$ cat src/rtl/keypad_scan.sv
// 4x4 key matrix scanner with a per-key debounce. Rows are driven one at a time, and a row's columns are sampled after SCAN_DIV-1 settle cycles.
// Latency: a key flips one cycle after its DEBOUNCE_SCANS-th agreeing sample. There is no backpressure. Optional macro KEYPAD_REMAP_EN selects the COSMAC hex layout.
module keypad_scan #(
    parameter int SCAN_DIV       = 1000,
    parameter int DEBOUNCE_SCANS = 8
) (
    input  logic        i_clk,
    input  logic        i_reset,
    output logic [3:0]  o_row_n,
    input  logic [3:0]  i_col_n,
    output logic [15:0] o_keypad_matrix,
    output logic        o_any_key,
    output logic        o_frame_tick
);
    localparam int DW = (SCAN_DIV > 1) ? $clog2(SCAN_DIV) : 1;

    logic [DW-1:0] r_div_cnt;
    logic [1:0]    r_row;
    logic [3:0]    r_row_n;
    logic [3:0]    r_col_s1;
    logic [3:0]    r_col_s2;
    logic [15:0]   r_state;
    logic [7:0]    r_cnt [16];
    logic          r_any;
    logic          r_frame_tick;

    logic          w_sample;
    logic [3:0]    w_raw;
    logic [3:0]    w_key [4];

    // Physical position {row, col} to the key number that is stored in the debounce state.
    function automatic logic [3:0] f_key(input logic [3:0] pos);
`ifdef KEYPAD_REMAP_EN
        case (pos)
            4'd0:    return 4'h1;
            4'd1:    return 4'h2;
            4'd2:    return 4'h3;
            4'd3:    return 4'hC;
            4'd4:    return 4'h4;
            4'd5:    return 4'h5;
            4'd6:    return 4'h6;
            4'd7:    return 4'hD;
            4'd8:    return 4'h7;
            4'd9:    return 4'h8;
            4'd10:   return 4'h9;
            4'd11:   return 4'hE;
            4'd12:   return 4'hA;
            4'd13:   return 4'h0;
            4'd14:   return 4'hB;
            default: return 4'hF;
        endcase
`else
        return pos;
`endif
    endfunction

    assign w_sample = (r_div_cnt == DW'(SCAN_DIV - 1));
    assign w_raw    = ~r_col_s2;

    always_comb begin
        for (int c = 0; c < 4; c++) begin
            w_key[c] = f_key({r_row, 2'(c)});
        end
    end

    always_ff @(posedge i_clk or posedge i_reset) begin
        if (i_reset) begin
            r_div_cnt    <= '0;
            r_row        <= 2'd0;
            r_row_n      <= 4'b1110;
            r_col_s1     <= 4'b1111;
            r_col_s2     <= 4'b1111;
            r_frame_tick <= 1'b0;
        end else begin
            r_col_s1     <= i_col_n;
            r_col_s2     <= r_col_s1;
            r_frame_tick <= w_sample && (r_row == 2'd3);
            if (w_sample) begin
                r_div_cnt <= '0;
                r_row     <= r_row + 2'd1;
                r_row_n   <= {r_row_n[2:0], r_row_n[3]};
            end else begin
                r_div_cnt <= r_div_cnt + 1'b1;
            end
        end
    end

    // Only the four keys of the row being sampled are touched on a sample cycle.
    always_ff @(posedge i_clk or posedge i_reset) begin
        if (i_reset) begin
            r_state <= '0;
            r_any   <= 1'b0;
            for (int k = 0; k < 16; k++) begin
                r_cnt[k] <= 8'd0;
            end
        end else begin
            r_any <= |r_state;
            if (w_sample) begin
                for (int c = 0; c < 4; c++) begin
                    if (w_raw[c] == r_state[w_key[c]]) begin
                        r_cnt[w_key[c]] <= 8'd0;
                    end else if (r_cnt[w_key[c]] == 8'(DEBOUNCE_SCANS - 1)) begin
                        r_state[w_key[c]] <= w_raw[c];
                        r_cnt[w_key[c]]   <= 8'd0;
                    end else begin
                        r_cnt[w_key[c]] <= r_cnt[w_key[c]] + 8'd1;
                    end
                end
            end
        end
    end

    assign o_row_n         = r_row_n;
    assign o_keypad_matrix = r_state;
    assign o_any_key       = r_any;
    assign o_frame_tick    = r_frame_tick;
endmodule

$ cat config.mk
export PLATFORM = ihp-sg13g2
export DESIGN_NAME = keypad_scan
export DESIGN_NICKNAME = d
export VERILOG_FILES = /design/src/rtl/keypad_scan.sv
export SDC_FILE = /design/constraint.sdc
export NUM_CORES = 1
export LEC_CHECK = 0
export ABC_CLOCK_PERIOD_IN_PS = 8300
export BUFFER_PORTS_ARGS = -buffer_cell sg13g2_buf_2
export CAP_MARGIN = 10
export CORE_ASPECT_RATIO = 1.75
export CORE_MARGIN = 24
export CORE_UTILIZATION = 62
export CTS_BUF_LIST = sg13g2_buf_8
export CTS_CLUSTER_DIAMETER = 100
export DETAILED_ROUTE_END_ITERATION = 16
export PLACE_DENSITY_LB_ADDON = 0.15
export SYNTH_ARGS = -nofsm -noshare
export SYNTH_HDL_FRONTEND = slang
export SYNTH_SLANG_ARGS = --single-unit
$ cat constraint.sdc
create_clock -name i_clk -period 8.3 [get_ports i_clk]
set_input_delay 0.415 -clock i_clk [delete_from_list [all_inputs] [get_ports i_clk]]
set_output_delay 0.415 -clock i_clk [all_outputs]
set_load 0.1 [all_outputs]
Word-level counts from Yosys, hierarchy flattened
Cells that the tools add are included.
Widths: inputs -> output; s select.
{ "totals": {"rom_bits": 0, "output_inout_bits": 22, "n_memories": 0, "latchBits": 0, "register_bits": 170, "mem_bits_rw": 0} }
{ "op_classes": {"bitwise_logic": 13, "n_reduce_logical": 10, "div": 0, "eq_ne": 10, "mul": 0, "n_addsub": 6, "mux": 67, "shifts": 0, "n_lt_le_gt_ge": 16} }
{ "ops": {"columns": ["op", "count"], "rows": [
  ["$mux 128", 11],
  ["$and 128x128->128", 4],
  ["$bwmux 128", 4],
  ["$not 128->128", 4],
  ["$mux 16", 11],
  ["$bmux 8 s4", 4],
  ["$demux 8 s4", 4],
  ["$mux 8", 12],
  ["$bwmux 16", 4],
  ["$add 8x1->8 const B", 4],
  ["$eq 8x3->1 const B", 4],
  ["$ge 5x5->1 const B", 4],
  ["$lt 4x5->1 const B", 4],
  ["$lt 5x1->1 const B", 4],
  ["$not 4->5", 4],
  ["$ge 4x1->1 const B", 4],
  ["$reduce_or 16->1", 1],
  ["$add 10x1->10 const B", 1],
  ["$eq 10x10->1 const B", 1],
  ["$mux 10", 1],
  ["$logic_and 1x1->1", 9],
  ["$bmux 1 s2", 4],
  ["$demux 1 s2", 4],
  ["$mux 1", 8],
  ["4 further kinds", 7]
]} }

Longest topological paths before layout
Gate-level depths: netlist of the first run.
{ "depth": {"word_depth": 21, "depth_mapped": 9, "mapped_depth_nobuf": 6} }

Worst setup path before layout of the first run
No wires, ideal clock.
{ "synth_timing": {"path_kind": "register to register", "startpoint": "register r_state[11] (netlist: o_keypad_matrix[11])", "endpoint": "register r_cnt[0] in the netlist's numbering", "setup_ns": 0.130, "path_slack_ns": 6.857, "path_stages_with_launch": 6, "period_less_slack_ns": 1.443, "n_path_buf": 0, "t_arrival_ns": 1.312, "t_required_ns": 8.170, "cell_sequence": "dfrbpq_1 > inv_1 > mux4_1 > xnor2_1 > nand2_1 > o21ai_1"} }
{ "synth_via": {"elab_chain_cells": 4} }
{ "synth_rtl": {"columns": ["element", "line", "source"], "rows": [
  ["start, declared", "22", "logic [15:0] r_state;"],
  ["start signal, assigned by index", "103", "r_state[w_key[c]] <= w_raw[c];"],
  ["$bmux 1 s2", "100", "if (w_raw[c] == r_state[w_key[c]]) begin"],
  ["$mux 1 (not written as such)", "100", null],
  ["$eq 1x1->1", "100", null],
  ["$mux 128", "100", null],
  ["end signal, assigned by index", "106", "r_cnt[w_key[c]] <= r_cnt[w_key[c]] + 8'd1;"],
  ["end, declared", "23", "logic [7:0] r_cnt [16];"]
]} }
Every way passes these cells. The select of a mux whose other input is x is not followed.
A chain may end at the register's enable or synchronous reset.

Worst setup path in the final report of the first run
{ "layout_timing": {"startpoint": "register r_row[1]", "endpoint": "register r_state[1] (netlist: o_keypad_matrix[1])"} }
{ "layout_via": {"elab_chain_cells": 19, "word_cells_on_any_way": 51, "cone_classes": "2 x order compare; 8 x eq/ne; 36 x mux; 4 x bitwise; 1 x reduce/logical"} }
{ "layout_rtl": {"columns": ["element", "line", "source"], "rows": [
  ["start, declared", "18", "logic [1:0] r_row;"],
  ["start signal, assigned", "80", "r_row <= r_row + 2'd1;"],
  ["$not 4->5 (not written as such)", "102", "end else if (r_cnt[w_key[c]] == 8'(DEBOUNCE_SCANS - 1)) begin"],
  ["$bmux 8 s4", "102", null],
  ["$mux 8 (not written as such) (2 in a row)", "102", null],
  ["$eq 8x3->1", "102", null],
  ["$mux 16", "102", null],
  ["$mux 16", "100", null],
  ["$mux 16", "98", "if (w_sample) begin"],
  ["$bwmux 16", "103", null],
  ["[... 2 more ...]", null, null],
  ["$mux 16", "98", null],
  ["$bwmux 16", "103", null],
  ["$mux 16", "102", null],
  ["$mux 16", "100", null],
  ["$mux 16", "98", null],
  ["$bwmux 16", "103", null],
  ["$mux 16", "102", null],
  ["$mux 16 (*)", "100", null]
]} }
Every way passes the cells marked *; elsewhere a longest branch is shown, timed or not. The select of a mux whose other input is x is not followed.

==> metrics.md, run 1 <==
| Metric | Value |
|---|---|
| Status | `finished, violations left` |
| Failing checks | `fanout limit` |
| Design area | `0.01628 mm2` |
| Pleak | `545.2 nW` |
| Hold path depth | `0` |
| Endpoint type of the worst setup path | `flip-flop` |
| Yosys top cell area share | `a little under three fifths` |
| Total placed cells including tap cells | `812` |
| Setup-failing EPs final | `0` |
| Final cell count without fillers | `slightly below 900` |
| Post-DP HPWL | `19.25 mm` |
| Crit path kind | `flip-flop to flip-flop` |
| Metal2 usage | `a little under a quarter` |
| Overall Global Routing Usage | `under 10%` |
| Post-route ant nets | `0` |
| Cts hold-fix bufs | `0` |
| Post-DP Area | `approximately 0.015 mm2` |
| CTS root buffer | `buf_8` |
| DR vias | `between 6000 and 7000` |
| Post-synth top area cell | `dfrbpq_1` |
| Synth warn | `1` |
| GRT overflow | `0` |
| Part of the power in combinational logic | `under 10%` |
| Mapped Cells | `between 700 and 800` |
| Worst-path clk slew | `approximately 0.030 ns` |
| Main synth FF type | `dfrbpq_1` |
| Synth Cell Area | `0.01480 mm2` |
| Total Wirelength | `around 26 mm` |
| Unrepaired setup endpoints after global routing | `no` |
| Tapcell count | `0` |
| H-tree Lvls | `5` |
| FMAX | `413.3 MHz` |
| Fin crit period | `about 2.4 ns` |
| Peak supply drop | `about 1.7 mV` |
| Antenna diodes | `0` |
| Unique masters post-synth | `32` |
| Register area share after synthesis | `about 56%` |
| Largest net degree at the start of global routing | `17` |
| RR Endpoint | `o_keypad_matrix[1]$_DFFE_PP0P_` |
| Measured slew at the worst slew-check pin | `roughly 0.84 ns` |
| NetSw | `0.2507 mW` |
| Initial Util | `roughly 63%` |
| I/O pins | `28` |
| Port bufs | `27` |
| Final Hold Vio Count | `0` |
| First-pass GRT wire length | `approximately 42 mm` |
| Fin crit share | `29.15%` |
| Clk pwr share | `37.3%` |
| HP Start | `r_col_s1[0]$_DFF_PP1_` |
| Worst min path class | `flip-flop to flip-flop` |
| CTS tree | `built` |
| Fin. max-slew vios | `0` |
| Register-to-Register Setup Slack | `around 6 ns` |
| Power per cell area | `roughly 110 mW/mm2` |
| Routed WL per cell | `roughly 30 um` |
| Flop pwr share | `between 60% and 70%` |
| Rel. slew slack | `between 60% and 70%` |
| Area of the die | `about 0.042 mm2` |
| Max-fanout violation count | `1` |
| Clock Sinks | `170` |
| Die H | `around 250 um` |
| Metal3 usage | `around an eighth` |
| Maximum clock path buffer count | `3` |
| Worst Clk Skew | `slightly below 0.009 ns` |
| Initial drt markers | `460` |
| Post-route DRC | `0` |
| P_int | `around 1.5 mW` |
| Worst-Skew Late Latency | `0.30 ns` |
| Main area contributors after synthesis | `dfrbpq_1 (56%), mux4_1 (9.3%), nand2_1 (8.9%), o21ai_1 (8.9%), xnor2_1 (2.8%)` |
| Die Width | `around 160 um` |
| Syn Nets | `around 770` |
| Most frequent cells in the layout | `nand2_1 (182), dfrbpq_1 (170), o21ai_1 (145)` |
| WP data required | `roughly 8.5 ns` |
| Sw Ratio | `13.95%` |
| Site row count | `53` |
| First-pass iteration count of the detailed router | `4` |
| DR vias/cell | `7.156` |
| Post-cts resize count | `0` |
| Initial antenna violation count | `0` |
| Area Overhead vs Synth | `10.05%` |
| Worst r2r path cells | `8` |
| Maxcap violations | `0` |
| Number of setup buffers added after CTS | `0` |
| Most common cell after layout, fill and taps aside | `nand2_1` |
| GP Congestion | `between 0.5 and 0.6` |
| Metal4 usage in global routing | `0.2946%` |
| TNS Setup | `0 ns` |
| Synth Area per Inst | `slightly below 20 um2` |
| Busiest layer in global routing | `Metal2` |
| Worst Setup Start Kind | `flip-flop` |
| Vias in the first global route | `between 6000 and 7000` |
| Worst Hold End | `r_col_s2[0]$_DFF_PP1_` |
| Share of cells above drive strength 1 | `under 10%` |
| Core Area | `0.02337 mm2` |
| Synth Register Bits | `170` |
| Worst R2R Start | `r_row[1]$_DFFE_PP0P_` |
| CTS buffer count | `49` |
| Final nets | `between 800 and 900` |
| CP max FO | `8` |
| Arrival @ worst endpoint | `2.60 ns` |
power by group through the flow:
stage	clock, mW	combinational (mW)	sequential, mW
after floorplan	0	0.0114	1.12
after detailed placement	0	0.0177	1.12
after global placement	0	0.0170	1.12
after global routing	0.710	0.0194	1.11
after CTS	0.675	0.0177	1.11
final	0.671	0.0175	1.11
worst max path at each step:
stage                               startpoint                        endpoint  cells past startpoint
after floorplan                        i_reset             o_any_key$_DFF_PP0_                      1
final                     r_row[1]$_DFFE_PP0P_  o_keypad_matrix[1]$_DFFE_PP0P_                      8
after global routing      r_row[1]$_DFFE_PP0P_          r_cnt[117]$_DFFE_PP0P_                      8
after global placement    r_row[1]$_DFFE_PP0P_  o_keypad_matrix[1]$_DFFE_PP0P_                      8
after CTS                 r_row[1]$_DFFE_PP0P_  o_keypad_matrix[1]$_DFFE_PP0P_                      8
after detailed placement  r_row[1]$_DFFE_PP0P_  o_keypad_matrix[1]$_DFFE_PP0P_                      8
per-stage QoR:
stage                     worst slack, ns  hold slack [ns]  power (mW)  util [%]
after global routing                5.746           0.1839       1.838     69.69
final                               5.880           0.1904       1.798     69.69
after CTS                           5.889           0.1928       1.801     69.69
after floorplan                     4.787           0.1836       1.136         -
after detailed placement            5.907           0.1850       1.136     64.51
after global placement              5.965           0.1854       1.135     64.51
registers in the layout, indices dropped and copies added, names as in the netlist:
signal           count
r_div_cnt           10
o_row_n              4
r_row                2
r_col_s1             4
o_frame_tick         1
o_any_key            1
r_col_s2             4
o_keypad_matrix     16
r_cnt              128
Yosys cell counts (all sizes together) (2+ instances only):
| cell | number |
|---|---|
| nor2b | 2 |
| and3 | 6 |
| mux4 | 36 |
| nand2b | 10 |
| buf | 50 |
| nor4 | 13 |
| and2 | 3 |
| nor2 | 16 |
| nor3 | 7 |
| mux2 | 12 |
| or2 | 2 |
| xor2 | 9 |
| o21ai | 145 |
| inv | 26 |
| nand2 | 182 |
| a21o | 2 |
| dfrbpq | 170 |
| or4 | 5 |
| nand4 | 11 |
| xnor2 | 29 |
| a21oi | 2 |
| nand3 | 18 |
cell families (layout without fill, tap and decap cells):
logic type	Yosys count	after routing	synth area share, %
AND/OR/NAND/NOR	278	278	15.57
flip-flops	170	170	56.28
multiplexers	48	48	10.74
XOR/XNOR	38	38	3.728
buffers and inverters	76	187	4.414
AO/OA/AOI/OAI	150	150	9.258
per-layer routing:
layer	wire, um	vias up
Metal2	14110	2989
Metal3	10710	222
Metal4	1286	10
Metal1	-	3012
Metal5	69	-
critical path: stages, from the launching register on:
cell,delay [ns]
dfrbpq_1,0.24
buf_1,0.34
buf_1,0.30
buf_1,0.33
mux4_1,0.37
or4_1,0.23
nor4_2,0.19
nand2_1,0.11
mux2_1,0.17
cell type report:
cell class                      instances  area, um2
Timing Repair Buffer                  102      789.3
Clock inverter                         10      54.43
Fill cell                            1033       7083
Multi-Input combinational cell        514       5815
Sequential cell                       170       8328
Inverter                               26      141.5
Clock buffer                           49       1156
(Power assumes the default switching activity.)
==> run 2: changes to the inputs <==
--- a/config.mk
+++ b/config.mk
@@ -5,7 +5,7 @@
 export SDC_FILE = /design/constraint.sdc
 export NUM_CORES = 1
 export LEC_CHECK = 0
-export ABC_CLOCK_PERIOD_IN_PS = 8300
+export ABC_CLOCK_PERIOD_IN_PS = 2400
 export BUFFER_PORTS_ARGS = -buffer_cell sg13g2_buf_2
 export CAP_MARGIN = 10
 export CORE_ASPECT_RATIO = 1.75
==> constraint.sdc (replaced) <==
create_clock -name i_clk -period 2.4 [get_ports i_clk]
set_input_delay 0.12 -clock i_clk [delete_from_list [all_inputs] [get_ports i_clk]]
set_output_delay 0.12 -clock i_clk [all_outputs]
set_load 0.1 [all_outputs]
==> metrics.md, run 2 (synthesized netlist as in run 1, its figures left out) <==
| Metric | Value |
|---|---|
| Die Width | `164.8 um (unchanged)` |
| Post-DP HPWL | `19.88 mm (was 19.25 mm)` |
| Site row count | `53 (unchanged)` |
| Worst-Skew Late Latency | `0.30 ns (about the same)` |
| Measured slew at the worst slew-check pin | `0.3949 ns (was 0.8382 ns)` |
| Worst Setup Start Kind | `flip-flop (unchanged)` |
| Crit path kind | `flip-flop to flip-flop (unchanged)` |
| Share of cells above drive strength 1 | `10.00% (was 9.185%)` |
| Post-route ant nets | `0 (unchanged)` |
| Status | `finished, violations left (unchanged)` |
| Antenna diodes | `0 (unchanged)` |
| Initial antenna violation count | `0 (unchanged)` |
| Post-DP Area | `0.01512 mm2 (was 0.01507 mm2)` |
| Overall Global Routing Usage | `8.887% (was 8.636%)` |
| Fin. max-slew vios | `0 (unchanged)` |
| Sw Ratio | `14.09% (was 13.95%)` |
| Final cell count without fillers | `880 (was 871)` |
| Number of setup buffers added after CTS | `0 (unchanged)` |
| Vias in the first global route | `6102 (was 6114)` |
| GRT overflow | `0 (unchanged)` |
| Post-route DRC | `0 (unchanged)` |
| Worst path slowest cell | `mux4_1 (unchanged)` |
| P_int | `5.352 mW (was 1.546 mW)` |
| Biggest register | `r_cnt (unchanged)` |
| Routed WL per cell | `30.30 um (was 30.04 um)` |
| Design area | `0.01640 mm2 (was 0.01628 mm2)` |
| Rel. slew slack | `84.25% (was 66.57%)` |
| CP max FO | `8 (unchanged)` |
| WP data required | `2.57 ns (was 8.48 ns)` |
| Failing checks | `fanout limit (unchanged)` |
| Port bufs | `27 (unchanged)` |
| Final nets | `878 (was 869)` |
| Most frequent cells in the layout | `nand2_1 (182), dfrbpq_1 (170), o21ai_1 (145) (unchanged)` |
| Fin crit period | `1.923 ns (was 2.420 ns)` |
| DR vias/cell | `7.113 (was 7.156)` |
| Pleak | `543.2 nW (was 545.2 nW)` |
| Crit path cell chain | `buf_1 -> mux4_1 -> nor4_1 -> nand3_1 -> o21ai_1 -> a22oi_1 (was buf_1 -> buf_1 -> buf_1 -> mux4_1 -> or4_1 -> nor4_2 -> nand2_1 -> mux2_1)` |
| Cts hold-fix bufs | `4 (was 0)` |
| Worst min path class | `input port to asynchronous set/reset pin (was flip-flop to flip-flop)` |
| Area Overhead vs Synth | `10.84% (was 10.05%)` |
| FMAX | `520.0 MHz (was 413.3 MHz)` |
| Maximum clock path buffer count | `3 (unchanged)` |
| Maxcap violations | `0 (unchanged)` |
| Worst-path clk slew | `0.03 ns (about the same)` |
| Total placed cells including tap cells | `817 (was 812)` |
| Max-fanout violation count | `1 (unchanged)` |
| Final Hold Vio Count | `0 (unchanged)` |
| Unrepaired setup endpoints after global routing | `no (unchanged)` |
| CTS buffer count | `49 (unchanged)` |
| Die H | `252.4 um (unchanged)` |
| Initial Util | `63.32% (unchanged)` |
| Clock Sinks | `170 (unchanged)` |
| Fin crit share | `80.13% (was 29.15%)` |
| Post-cts resize count | `0 (unchanged)` |
| Worst Clk Skew | `0.01040 ns (was 0.008692 ns)` |
| Utilization after layout | `70.18% (was 69.69%)` |
| DR vias | `6259 (was 6233)` |
| TNS Setup | `0 ns (unchanged)` |
| Power after layout | `6.230 mW (was 1.798 mW)` |
| H-tree Lvls | `5 (unchanged)` |
| Worst Setup Slack, final | `0.4769 ns (was 5.880 ns)` |
| Largest net degree at the start of global routing | `17 (unchanged)` |
| Peak supply drop | `6.312 mV (was 1.735 mV)` |
| Power per cell area | `379.9 mW/mm2 (was 110.4 mW/mm2)` |
| Tapcell count | `0 (unchanged)` |
| I/O pins | `28 (unchanged)` |
| Flop pwr share | `61.6% (was 61.7%)` |
| First-pass GRT wire length | `42.67 mm (was 41.62 mm)` |
| Arrival @ worst endpoint | `2.10 ns (was 2.60 ns)` |
| Initial drt markers | `505 (was 460)` |
| WHS | `0.06030 ns (was 0.1904 ns)` |
| NetSw | `0.8780 mW (was 0.2507 mW)` |
| Total Wirelength | `26.66 mm (was 26.17 mm)` |
| First-pass iteration count of the detailed router | `5 (was 4)` |
| CTS root buffer | `buf_8 (unchanged)` |
| Part of the power in combinational logic | `1.0% (about the same)` |
| Endpoint type of the worst setup path | `flip-flop (unchanged)` |
| Fillcell total | `1003 (was 1033)` |
| GP Congestion | `0.5017 (was 0.5020)` |
| CTS tree | `built (unchanged)` |
| Core Area | `0.02337 mm2 (unchanged)` |
| Setup-failing EPs final | `0 (unchanged)` |
| Largest stage delay, worst path | `0.39 ns (was 0.37 ns)` |
| Most common cell after layout, fill and taps aside | `nand2_1 (unchanged)` |
| Place WS | `0.5413 ns (was 5.907 ns)` |
| Clk pwr share | `37.4% (was 37.3%)` |
| Area of the die | `0.04158 mm2 (unchanged)` |
| Max reg flops | `128 (unchanged)` |
run 2: critical path: cells and delay by family, from the launching register on:
family	cells	cell delay (ns)
AO/OA/AOI/OAI	2	0.26
buffers and inverters	1	0.37
flip-flops	1	0.26
multiplexers	1	0.39
AND/OR/NAND/NOR	2	0.52
run 2: power by group through the flow:
stage	logic (mW)	clock network (mW)	registers, mW
2_1_floorplan	0.0394	0	3.87
3_3_place_gp	0.0597	0	3.87
3_5_place_dp	0.0609	0	3.87
4_1_cts	0.0651	2.34	3.83
5_1_grt	0.0715	2.47	3.83
6_report	0.0648	2.33	3.84
run 2: final cells by class:
cell class	count	area (um2)	area share (%)
Clock inverter	10	54.43	0.3319
Sequential cell	170	8328	50.78
Timing Repair Buffer	111	903.6	5.509
Multi-Input combinational cell	514	5815	35.46
Clock buffer	49	1156	7.047
Inverter	26	143.3	0.8740
run 2: final timing paths:
kind | start | endpoint | slack [ns] | cells after the start
setup reg to reg | r_row[1]$_DFFE_PP0P_ | o_keypad_matrix[11]$_DFFE_PP0P_ | 0.48 | 6
setup / recovery | r_row[1]$_DFFE_PP0P_ | o_keypad_matrix[11]$_DFFE_PP0P_ | 0.48 | 6
hold / removal | i_reset | r_cnt[8]$_DFFE_PP0P_ | 0.06 | 2
max in group asynchronous | i_reset | r_cnt[21]$_DFFE_PP0P_ | 1.45 | 6
hold reg to reg | r_col_s1[3]$_DFF_PP1_ | r_col_s2[3]$_DFF_PP1_ | 0.19 | 0
min in group i_clk | r_col_s1[3]$_DFF_PP1_ | r_col_s2[3]$_DFF_PP1_ | 0.19 | 0
run 2: layer usage:
metal | GRT usage [%] | up-vias | routed length [um]
Metal3 | 12.33 | 254 | 10410
Metal4 | 0.4420 | 0 | 1601
Metal1 | - | 3044 | -
Metal5 | 0 | - | 0
Metal2 | 23.88 | 2961 | 14650
